[src/rtl/spi_pkg.sv]
// rtl/spi_pkg.sv - shared states and command codes for the parametrised SPI slave
package spi_pkg;

  typedef enum logic [2:0] {
    IDLE,
    CHK_CMD,
    WRITE,
    READ_ADD,
    READ_DATA,
    TX_WAIT,
    TX_SHIFT,
    DONE
  } spi_state_e;

  localparam logic [1:0] CMD_WR_ADDR = 2'b00;
  localparam logic [1:0] CMD_WR_DATA = 2'b01;
  localparam logic [1:0] CMD_RD_ADDR = 2'b10;
  localparam logic [1:0] CMD_RD_DATA = 2'b11;

endpackage

[src/rtl/spi_tx_shifter.sv]
// rtl/spi_tx_shifter.sv - read-data load/shift register with bit down-counter
module spi_tx_shifter #(
  parameter int DATA_W    = 8,
  parameter int LSB_FIRST = 0
) (
  input  logic              clk,
  input  logic              rst_n,
  input  logic              load,
  input  logic              shift,
  input  logic [DATA_W-1:0] data,
  output logic              bit_out,
  output logic              last
);

  localparam int CW = $clog2(DATA_W + 1);

  logic [DATA_W-1:0] sreg;
  logic [CW-1:0]     cnt;

  always_ff @(posedge clk or negedge rst_n) begin
    if (!rst_n) begin
      sreg <= '0;
      cnt  <= '0;
    end else if (load) begin
      sreg <= data;
      cnt  <= CW'(DATA_W);
    end else if (shift && cnt != '0) begin
      sreg <= (LSB_FIRST != 0) ? (sreg >> 1) : (sreg << 1);
      cnt  <= cnt - CW'(1);
    end
  end

  assign bit_out = (LSB_FIRST != 0) ? sreg[0] : sreg[DATA_W-1];
  // Asserted while the final bit is the one being presented.
  assign last    = (cnt == CW'(1));

endmodule

[src/rtl/spi_slave_param.sv]
// rtl/spi_slave_param.sv - SPI slave: command+payload receive, read-data return
module spi_slave_param
  import spi_pkg::*;
#(
  parameter int DATA_W     = 8,
  parameter int LSB_FIRST  = 0,
  parameter int TX_TIMEOUT = 16
) (
  input  logic              clk,
  input  logic              rst_n,
  input  logic              SS_n,
  input  logic              MOSI,
  input  logic              tx_valid,
  input  logic [DATA_W-1:0] tx_data,
  output logic              MISO,
  output logic [DATA_W+1:0] rx_data,
  output logic              rx_valid,
  output logic              frame_err,
  output logic              busy
);

  localparam int CNT_W = $clog2(DATA_W + 2);
  localparam int TO_W  = $clog2(TX_TIMEOUT + 1);

  spi_state_e        state, state_nx;
  logic [CNT_W-1:0]  bit_cnt;
  logic [TO_W-1:0]   wait_cnt;
  logic              cmd1, cmd0;
  logic [DATA_W-1:0] payload, payload_nx;
  logic              rd_addr_seen;

  logic shift_st, last_bit, cmd_ok;
  logic accept, err, load_tx, tx_shift, tx_bit, tx_last;

  assign shift_st = (state == WRITE) || (state == READ_ADD) || (state == READ_DATA);
  assign last_bit = shift_st && (bit_cnt == CNT_W'(DATA_W));
  assign cmd_ok   = (state == WRITE) ||
                    ((state == READ_ADD)  && ({cmd1, cmd0} == CMD_RD_ADDR)) ||
                    ((state == READ_DATA) && ({cmd1, cmd0} == CMD_RD_DATA));
  assign tx_shift = (state == TX_SHIFT) && !SS_n;
  assign busy     = (state != IDLE);

  // rx_data always holds the payload MSB at bit DATA_W-1 regardless of wire order.
  always_comb begin
    payload_nx = '0;
    if (LSB_FIRST != 0) payload_nx = {MOSI, payload[DATA_W-1:1]};
    else                payload_nx = {payload[DATA_W-2:0], MOSI};
  end

  always_comb begin
    state_nx = state;
    accept   = 1'b0;
    err      = 1'b0;
    load_tx  = 1'b0;
    if (state != IDLE && SS_n) begin
      state_nx = IDLE;
      err      = (state != DONE);
    end else begin
      case (state)
        IDLE:    if (!SS_n) state_nx = CHK_CMD;
        CHK_CMD: begin
          if (!MOSI)             state_nx = WRITE;
          else if (rd_addr_seen) state_nx = READ_DATA;
          else                   state_nx = READ_ADD;
        end
        WRITE, READ_ADD, READ_DATA: begin
          if (last_bit) begin
            if (cmd_ok) begin
              accept   = 1'b1;
              state_nx = (state == READ_DATA) ? TX_WAIT : DONE;
            end else begin
              err      = 1'b1;
              state_nx = DONE;
            end
          end
        end
        // A tx_valid coinciding with the timeout edge takes priority.
        TX_WAIT: begin
          if (tx_valid) begin
            load_tx  = 1'b1;
            state_nx = TX_SHIFT;
          end else if (wait_cnt == TO_W'(TX_TIMEOUT - 1)) begin
            err      = 1'b1;
            state_nx = DONE;
          end
        end
        TX_SHIFT: if (tx_last) state_nx = DONE;
        DONE:     state_nx = DONE;
        default:  state_nx = IDLE;
      endcase
    end
  end

  always_ff @(posedge clk or negedge rst_n) begin
    if (!rst_n) state <= IDLE;
    else        state <= state_nx;
  end

  always_ff @(posedge clk or negedge rst_n) begin
    if (!rst_n) begin
      MISO         <= 1'b0;
      rx_data      <= '0;
      rx_valid     <= 1'b0;
      frame_err    <= 1'b0;
      rd_addr_seen <= 1'b0;
      bit_cnt      <= '0;
      wait_cnt     <= '0;
      cmd1         <= 1'b0;
      cmd0         <= 1'b0;
      payload      <= '0;
    end else begin
      rx_valid  <= accept;
      frame_err <= err;
      MISO      <= tx_shift ? tx_bit : 1'b0;
      wait_cnt  <= (state == TX_WAIT) ? wait_cnt + TO_W'(1) : '0;
      if (state == CHK_CMD) begin
        cmd1    <= MOSI;
        bit_cnt <= '0;
      end
      if (shift_st) begin
        bit_cnt <= bit_cnt + CNT_W'(1);
        if (bit_cnt == '0) cmd0    <= MOSI;
        else               payload <= payload_nx;
      end
      if (accept) rx_data <= {cmd1, cmd0, payload_nx};
      if (accept && state == READ_ADD) rd_addr_seen <= 1'b1;
      if (tx_shift && tx_last)         rd_addr_seen <= 1'b0;
    end
  end

  spi_tx_shifter #(
    .DATA_W   (DATA_W),
    .LSB_FIRST(LSB_FIRST)
  ) u_tx (
    .clk    (clk),
    .rst_n  (rst_n),
    .load   (load_tx),
    .shift  (tx_shift),
    .data   (tx_data),
    .bit_out(tx_bit),
    .last   (tx_last)
  );

endmodule
[config.mk]
export PLATFORM = ihp-sg13g2
export DESIGN_NAME = spi_slave_param
export DESIGN_NICKNAME = d
export VERILOG_FILES = /design/src/rtl/spi_pkg.sv /design/src/rtl/spi_tx_shifter.sv /design/src/rtl/spi_slave_param.sv
export SDC_FILE = /design/constraint.sdc
export NUM_CORES = 1
export LEC_CHECK = 0
export BUFFER_PORTS_ARGS = -buffer_cell sg13g2_buf_2
export CORE_UTILIZATION = 50
export CTS_CLUSTER_SIZE = 5
export DETAILED_ROUTE_END_ITERATION = 12
export HOLD_SLACK_MARGIN = 0.03
export PLACE_DENSITY = 0.72
export SYNTH_ARGS = -nofsm -noshare
export SYNTH_HDL_FRONTEND = slang
export SYNTH_SLANG_ARGS = --single-unit
[constraint.sdc]
create_clock -name clk -period 2 [get_ports clk]
set_clock_uncertainty 0.2 [all_clocks]
set_input_delay 0.1 -clock clk [delete_from_list [all_inputs] [get_ports clk]]
set_output_delay 0.1 -clock clk [all_outputs]
set_load 0.05 [all_outputs]
==> run summary, run 1 <==
The worst-skew pair later-pin latency came out at 0.23 ns. Actual transition at the worst max-transition pin: 0.356 ns. The maximum level of the CTS H-tree was 3; the path depth of the worst reg2reg path was 5. The worst register-to-register path ends at u_tx.sreg[4]. The synthesized design devotes to its leading area cell type 58.8% of total area. After clock tree synthesis, the clock-pin slew on the worst setup and hold paths is 0.04 ns. The tools report the required time reported for the critical path endpoint as 1.91 ns. The logs give 0 for the max-fanout violation count and 0 for the post-cts repair resize count. Routability-driven placement finished with a final weighted congestion of 0.472. The final clock period utilization by the worst path is 78.0%. The die span in x is 124 um, and the area of the core is 7640 um2. The kind of end point of the critical path was a flop.

In this run the most critical hold path is launched from u_tx.sreg[7]. The run gives 245 as the non-filler instance count after layout. The reported max-cap violation count was 0; the post-synth design cell area was 3920 um2.

The register bit total from synthesis came out at 47. Clock tree synthesis selected as its root buffer the cell buf_4. The run gives 202 as the synthesized netlist net count. The post-route minimum period was 1.56 ns. Clock tree synthesis found a total of 47 sinks. The final-report setup violation count is 0, and the cell depth of the worst hold path is 2.

The count of buffers inserted at the top-level ports was 26; the via count of the first global-routing pass was 1573. For this block, the initial DRC count from the detailed router was 95. Summed over all cells, the static leakage comes to 0.222 uW. The tools report the type of element launching the critical path as a flop. The design received a total of 0 well taps at floorplan. Fill cells in the final layout number 393.

The detailed-placement wirelength estimate was 4150 um; the global-route wire length before repair was 9150 um. The category of the most critical setup path was reg -> reg. The run finished with clean final reports. The fraction of final layout cells with drive strength greater than 1 works out to 15.9%. In this run the tightest slew margin relative to its limit is 85.8%. Worst supply voltage drop on vdd: 5.76 mV. Setup repair after global routing left no endpoint under its margin. The placement row count is 23, and the total I/O pin count is 27. The power density over the cells was 632 nW/um2; the flop-to-flop setup slack was 0.44 ns. The path with the worst hold slack has its endpoint at MISO. The number of antenna diodes was 0. The clock passes through at most 2 buffers.

Static timing analysis puts the maximum clock frequency at 641 MHz. The run gives 0 as the number of endpoints with negative hold slack in the final report. The tools report the count of distinct cell types in the synthesized netlist as 28.

In the layout the commonest cells are dfrbpq_1 (47), mux2_1 (33), buf_2 (26). STA puts the critical path data arrival time at 1.47 ns. dfrbpq_1 takes more of the synthesized area than any other cell. After detailed routing, the number of remaining DRC violations is 0. Worst slack after detailed placement: 0.472 ns. The number of slew-limit violations in the final report came out at 0. The critical register-to-register path startpoint is state[1].

The tools report the initial antenna violation count as 0. In the post-synthesis netlist, the biggest area contributors are dfrbpq_1 (59%), mux2_1 (15%), nor2_1 (2.6%). For this configuration, the core starts out at a cell density of 51.3%. The net count of the finished layout is 259. Summed over all failing endpoints, the final setup total negative slack is 0 ns. From synthesis to final layout, the design area changed by 14.9%. TritonCTS built the clock tree. The detail route stage leaves a number of antenna-violating nets equal to 0. Leaving out fill and tap cells, the most frequent cell in the layout is dfrbpq_1. In this run the worst path has a maximum fanout of 6. The logs give 5.28% for the global-route usage over all layers and 189 for the number of instances in the synthesized netlist. Counting tap cells, the placed design contains a total of 223 instances. The logs give 9 for the largest net degree at the start of global routing and 15300 um2 for the total die area.

Each instance of the synthesized netlist takes up on average 20.7 um2. For the slack of the critical path, the log shows 0.439 ns. The class of the most critical hold timing path was reg -> reg. After detailed routing, the average wire length per cell comes to 22.5 um. The tools report the CTS buffer count as 9.

The vertical extent of the die came out at 124 um. The number of warning messages in the yosys log was 1. The total overflow left after global routing is 0.

After detailed routing, the total wire length is 5520 um. For the register area share after synthesis, the log shows 58.8%. Among all flip-flop cells after synthesis, the most frequent one is dfrbpq_1. The tools report the count of vias placed by the detailed router as 1467.

In the routed layout, each cell is associated on average with a via count of 5.99. The first detailed-routing pass took 4 iterations.
==> per-stage QoR <==
step / power [uW] / util [%] / instance area, um2 / hold slack [ns]
floorplan: 2360 / - / 3920 / -0.00443
global placement: 2480 / 54.6 / 4170 / 0.0597
detailed placement: 2490 / 54.6 / 4170 / 0.0580
CTS: 2860 / 58.9 / 4500 / 0.0672
global route: 2990 / 58.9 / 4500 / 0.0785
finish: 2850 / 58.9 / 4500 / 0.0674
==> cells by family (layout without fill, tap and decap cells) <==
logic type	count (synthesis)	count (layout)	synth area share [%]
buf+inv	21	77	4.35
simple gates	58	58	13.3
compound gates	24	24	6.11
mux	33	33	15.3
flops	47	47	58.8
xor+xnor	6	6	2.22
==> layout make-up <==
| type | instances | area (um2) | area share [%] |
|---|---|---|---|
| Sequential cell | 47 | 2300 | 51.1 |
| Multi-Input combinational cell | 121 | 1450 | 32.1 |
| Timing Repair Buffer | 53 | 541 | 12.0 |
| Clock buffer | 9 | 131 | 2.90 |
| Inverter | 14 | 76.2 | 1.69 |
| Clock inverter | 1 | 5.44 | 0.121 |
==> metal layers <==
| layer | global-route usage, % | wire (um) | part of all wire (%) | vias to the layer above |
|---|---|---|---|---|
| Metal3 | 8.88 | 2520 | 46 | 14 |
| Metal5 | 0 | 0 | 0 | - |
| Metal2 | 12.7 | 2920 | 53 | 658 |
| Metal4 | 0.0306 | 74 | 1.3 | 0 |
| Metal1 | - | - | - | 795 |
==> flip-flops by register name, summed over array words and instances, names as in the netlist, 3 cells and up <==
signal and count:
rx_data 10, u_tx.sreg 8, wait_cnt 5, bit_cnt 4, state 3, u_tx.cnt 4
payload 7
==> what timing repair did <==
item	4_1_cts	5_1_grt
setup buffers	0	0
hold endpoints to repair	20	0
hold buffers	12	0
==> report_power, final <==
group | internal (uW) | switching (uW)
combinational | 364 | 341
clock | 167 | 188
sequential | 1660 | 126
==> synthesized netlist by cell type, types with 2 or more instances <==
master,n
o21ai_1,8
buf_2,3
or2_1,3
nand2b_1,5
xnor2_1,2
nor3_1,6
a21o_1,3
a22oi_1,3
xor2_1,4
nand2_1,12
nor2b_1,2
a21oi_1,9
inv_1,14
nand3b_1,4
nor2_2,2
mux2_1,33
dfrbpq_1,47
nor2_1,14
nand4_1,3
buf_4,3
nand3_1,2
==> worst max path at each step <==
stage,startpoint,endpoint,slack [ns],depth (start not counted)
2_1_floorplan,state[0],rx_data[1],0.60,8
3_3_place_gp,state[1],u_tx.sreg[5],0.43,5
3_5_place_dp,state[0],u_tx.sreg[6],0.47,5
4_1_cts,state[1],u_tx.sreg[5],0.44,5
5_1_grt,state[1],u_tx.cnt[1],0.29,6
6_report,state[1],u_tx.sreg[4],0.44,5
==> critical path, stage by stage, from the launching register on <==
cell      delay, ns
dfrbpq_1       0.24
buf_1          0.15
nand3b_1       0.17
nor3_1         0.33
nor2_2         0.19
mux2_1         0.17
No activity file was read; power rests on OpenSTA's default activity.
==> run 2: changes to the inputs <==
--- a/config.mk
+++ b/config.mk
@@ -10,7 +10,7 @@
 export CTS_CLUSTER_SIZE = 5
 export DETAILED_ROUTE_END_ITERATION = 12
 export HOLD_SLACK_MARGIN = 0.03
-export PLACE_DENSITY = 0.72
+export PLACE_DENSITY = 0.75
 export SYNTH_ARGS = -nofsm -noshare
 export SYNTH_HDL_FRONTEND = slang
 export SYNTH_SLANG_ARGS = --single-unit
==> constraint.sdc (replaced) <==
create_clock -name clk -period 1.4 [get_ports clk]
set_clock_uncertainty 0.2 [all_clocks]
set_input_delay 0.07 -clock clk [delete_from_list [all_inputs] [get_ports clk]]
set_output_delay 0.07 -clock clk [all_outputs]
set_load 0.05 [all_outputs]
==> run 2 against run 1 <==
The flow now finishes with violations (setup timing). Non-clock buffer count up 14. Critical path depth up 2. Wire length up 6.0%. Clock power up 44%. Via count up 3.2%. Cell area up 4.4%. Power up 48%. Fmax up 9.3%. Critical endpoint is now rx_data[0].
==> run summary, run 2 (synthesis results as in run 1) <==
Setup repair after global routing could not meet its margin everywhere. The critical path is of the reg -> reg type. The run gives 0.217 uW as the reported leakage power. Number of endpoints with negative hold slack in the final report: 0.

The logs give 1.31 ns for the required time reported for the critical path endpoint and 0 for the count of unresolved DRC violations after routing. The tools report the final-report setup violation count as 10. The average vias per placed instance came out at 5.85. Pin placement for this block handled 27 I/O pins. STA classifies the critical path endpoint as a flop. The slack of the critical path came out at -0.0275 ns.

The largest registers in the layout are rx_data: 10 flops, u_tx.sreg: 8 flops, payload: 7 flops. The floorplan step defined a die boundary enclosing 15300 um2. The tool flagged a number of max-cap violations equal to 0. The most common library cell in the layout ignoring fill and taps was dfrbpq_1.

The final global-route overflow total was 0. The detailed-route wire length per cell was 22.6 um. The first TritonRoute pass finished after 4 iterations. The CTS buffer count was 9; the initial antenna violation count was 0. The final layout contains 273 nets. The via count of the first global-routing pass came out at 1578. The count of nets left with antenna violations after detail routing was 0. The maximum level of the CTS H-tree is 3.

The die is 124 um tall. TritonCTS built the clock tree. After clock tree synthesis, the clock-pin slew on the worst setup and hold paths is 0.05 ns. The first global-routing pass estimated 9450 um of wire. The register with the most flip-flops in the layout has 10 of them. The area added between synthesis and finish was 19.9%; the fraction of final layout cells with drive strength greater than 1 was 21.2%.

For this configuration, the core starts out at a cell density of 51.3%. The tightest min-delay check is of the reg -> reg type. The flow inserted 0 tap cells. The count of vias placed by the detailed router came out at 1514.

The run gives 1.34 ns as the signal arrival time at the worst endpoint. Entering global routing, the biggest net connects 9 pins. The first routing iteration left 70 violations. The actual transition at the worst max-transition pin works out to 0.398 ns.

The area of the multi-input gates is 1460 um2. In this run the tightest slew margin relative to its limit is 84.1%. Dividing total power by cell area gives a power density of 898 nW/um2. Number of slew-limit violations in the final report: 0. The logs give 0 for the number of antenna diodes and 0.0848 ns for the worst slack on hold paths. For this run, the share of the core covered by cells in the final layout is 61.5%. The initialized floorplan defines 23 standard-cell rows. Detailed placement ended at an HPWL of 4280 um. The global-route usage over all layers was 5.42%; the count of buffers inserted at the top-level ports was 26.

The checks that failed: setup timing. The region available for standard cell placement spans 7640 um2. STA classifies the critical path startpoint as a flop. For the finished layout, the period the worst path requires is 1.43 ns.

The filler cell count came out at 365. In the layout the commonest cells are dfrbpq_1 (44), mux2_1 (33), buf_2 (33). Summing all flip-flop and latch instances after layout gives 2310 um2.

The max-fanout violation count came out at 0. IR analysis of the VDD net gives a maximum drop of 8.80 mV. The tools report the root buffer selected by CTS as buf_4. The final clock period utilization by the worst path was 102%; the worst-skew pair later-pin latency was 0.22 ns.

Highest attainable clock frequency: 701 MHz. For this design, the sink count on the clock tree is 47. The congestion estimate from routability-driven global placement came to 0.460. In this run the worst path has a maximum fanout of 6.

The run finished, with violations left. More flip-flops sit in one register than any other, and that register is rx_data. The maximum count of clock buffers along a single path is 2.

The floorplan step set the die width to 124 um. The aggregate routed wire length came out at 5850 um.
-- run 2: cell count changes in the layout (fill, tap and decap cells not counted), sizes merged --
cell	before	now
buf	50	64
-- run 2: where the power goes --
group | internal (uW) | switching, uW
clock network | 238 | 272
logic | 619 | 517
registers | 2380 | 190
total | 3240 | 980
-- run 2: final cells by class --
class	instances	share of cell area, %
Clock inverter	1	0.116
Sequential cell	47	49.1
Clock buffer	9	2.78
Timing Repair Buffer	67	15.3
Multi-Input combinational cell	121	31.0
Inverter	14	1.62
-- run 2: path summary, 6_finish.rpt --
path	startpoint	end	slack (ns)	depth (start not counted)
setup reg to reg	state[1]	rx_data[0]	-0.03	7
max in group asynchronous	rst_n	rx_data[2]	0.44	4
hold reg to reg	u_tx.sreg[7]	MISO	0.08	2
hold / removal	u_tx.sreg[7]	MISO	0.08	2
setup / recovery	state[1]	rx_data[0]	-0.03	7
min in group asynchronous	rst_n	payload[5]	0.21	2
-- run 2: worst max-delay path, cell delays in order, from the launching register on --
cell      delay, ns
dfrbpq_2       0.22
buf_8          0.08
buf_1          0.07
nor3_1         0.13
a21oi_1        0.12
nand3b_1       0.21
buf_2          0.15
mux2_1         0.13
-- run 2: per-layer routing --
layer / track usage [%] / vias to the layer above / routed length (um) / share of wire (%)
Metal2: 14.7 / 666 / 3370 / 58
Metal1: - / 821 / - / -
Metal4: 0 / 2 / 101 / 1.7
Metal3: 7.85 / 25 / 2360 / 40
Metal5: 0 / - / 10 / 0.17
-- run 2: metrics by stage --
step                       TNS, ns  power [uW]  instances  cell area [um2]  setup WS (ns)
after floorplan           -0.00314        3370        189             3920      -0.000392
after global placement           0        3560        231             4250         0.0551
after detailed placement         0        3590        231             4250         0.0247
after CTS                        0        4120        253             4590        0.00840
after global routing        -0.808        4430        259             4700        -0.0837
final                       -0.186        4220        259             4700        -0.0275
-- run 2: repair_timing --
item | in CTS | in global routing
setup endpoints to repair | 0 | 30
setup buffers | 0 | 6
gates resized for setup | 0 | 11
hold endpoints to repair | 21 | 0
hold buffers | 12 | 0
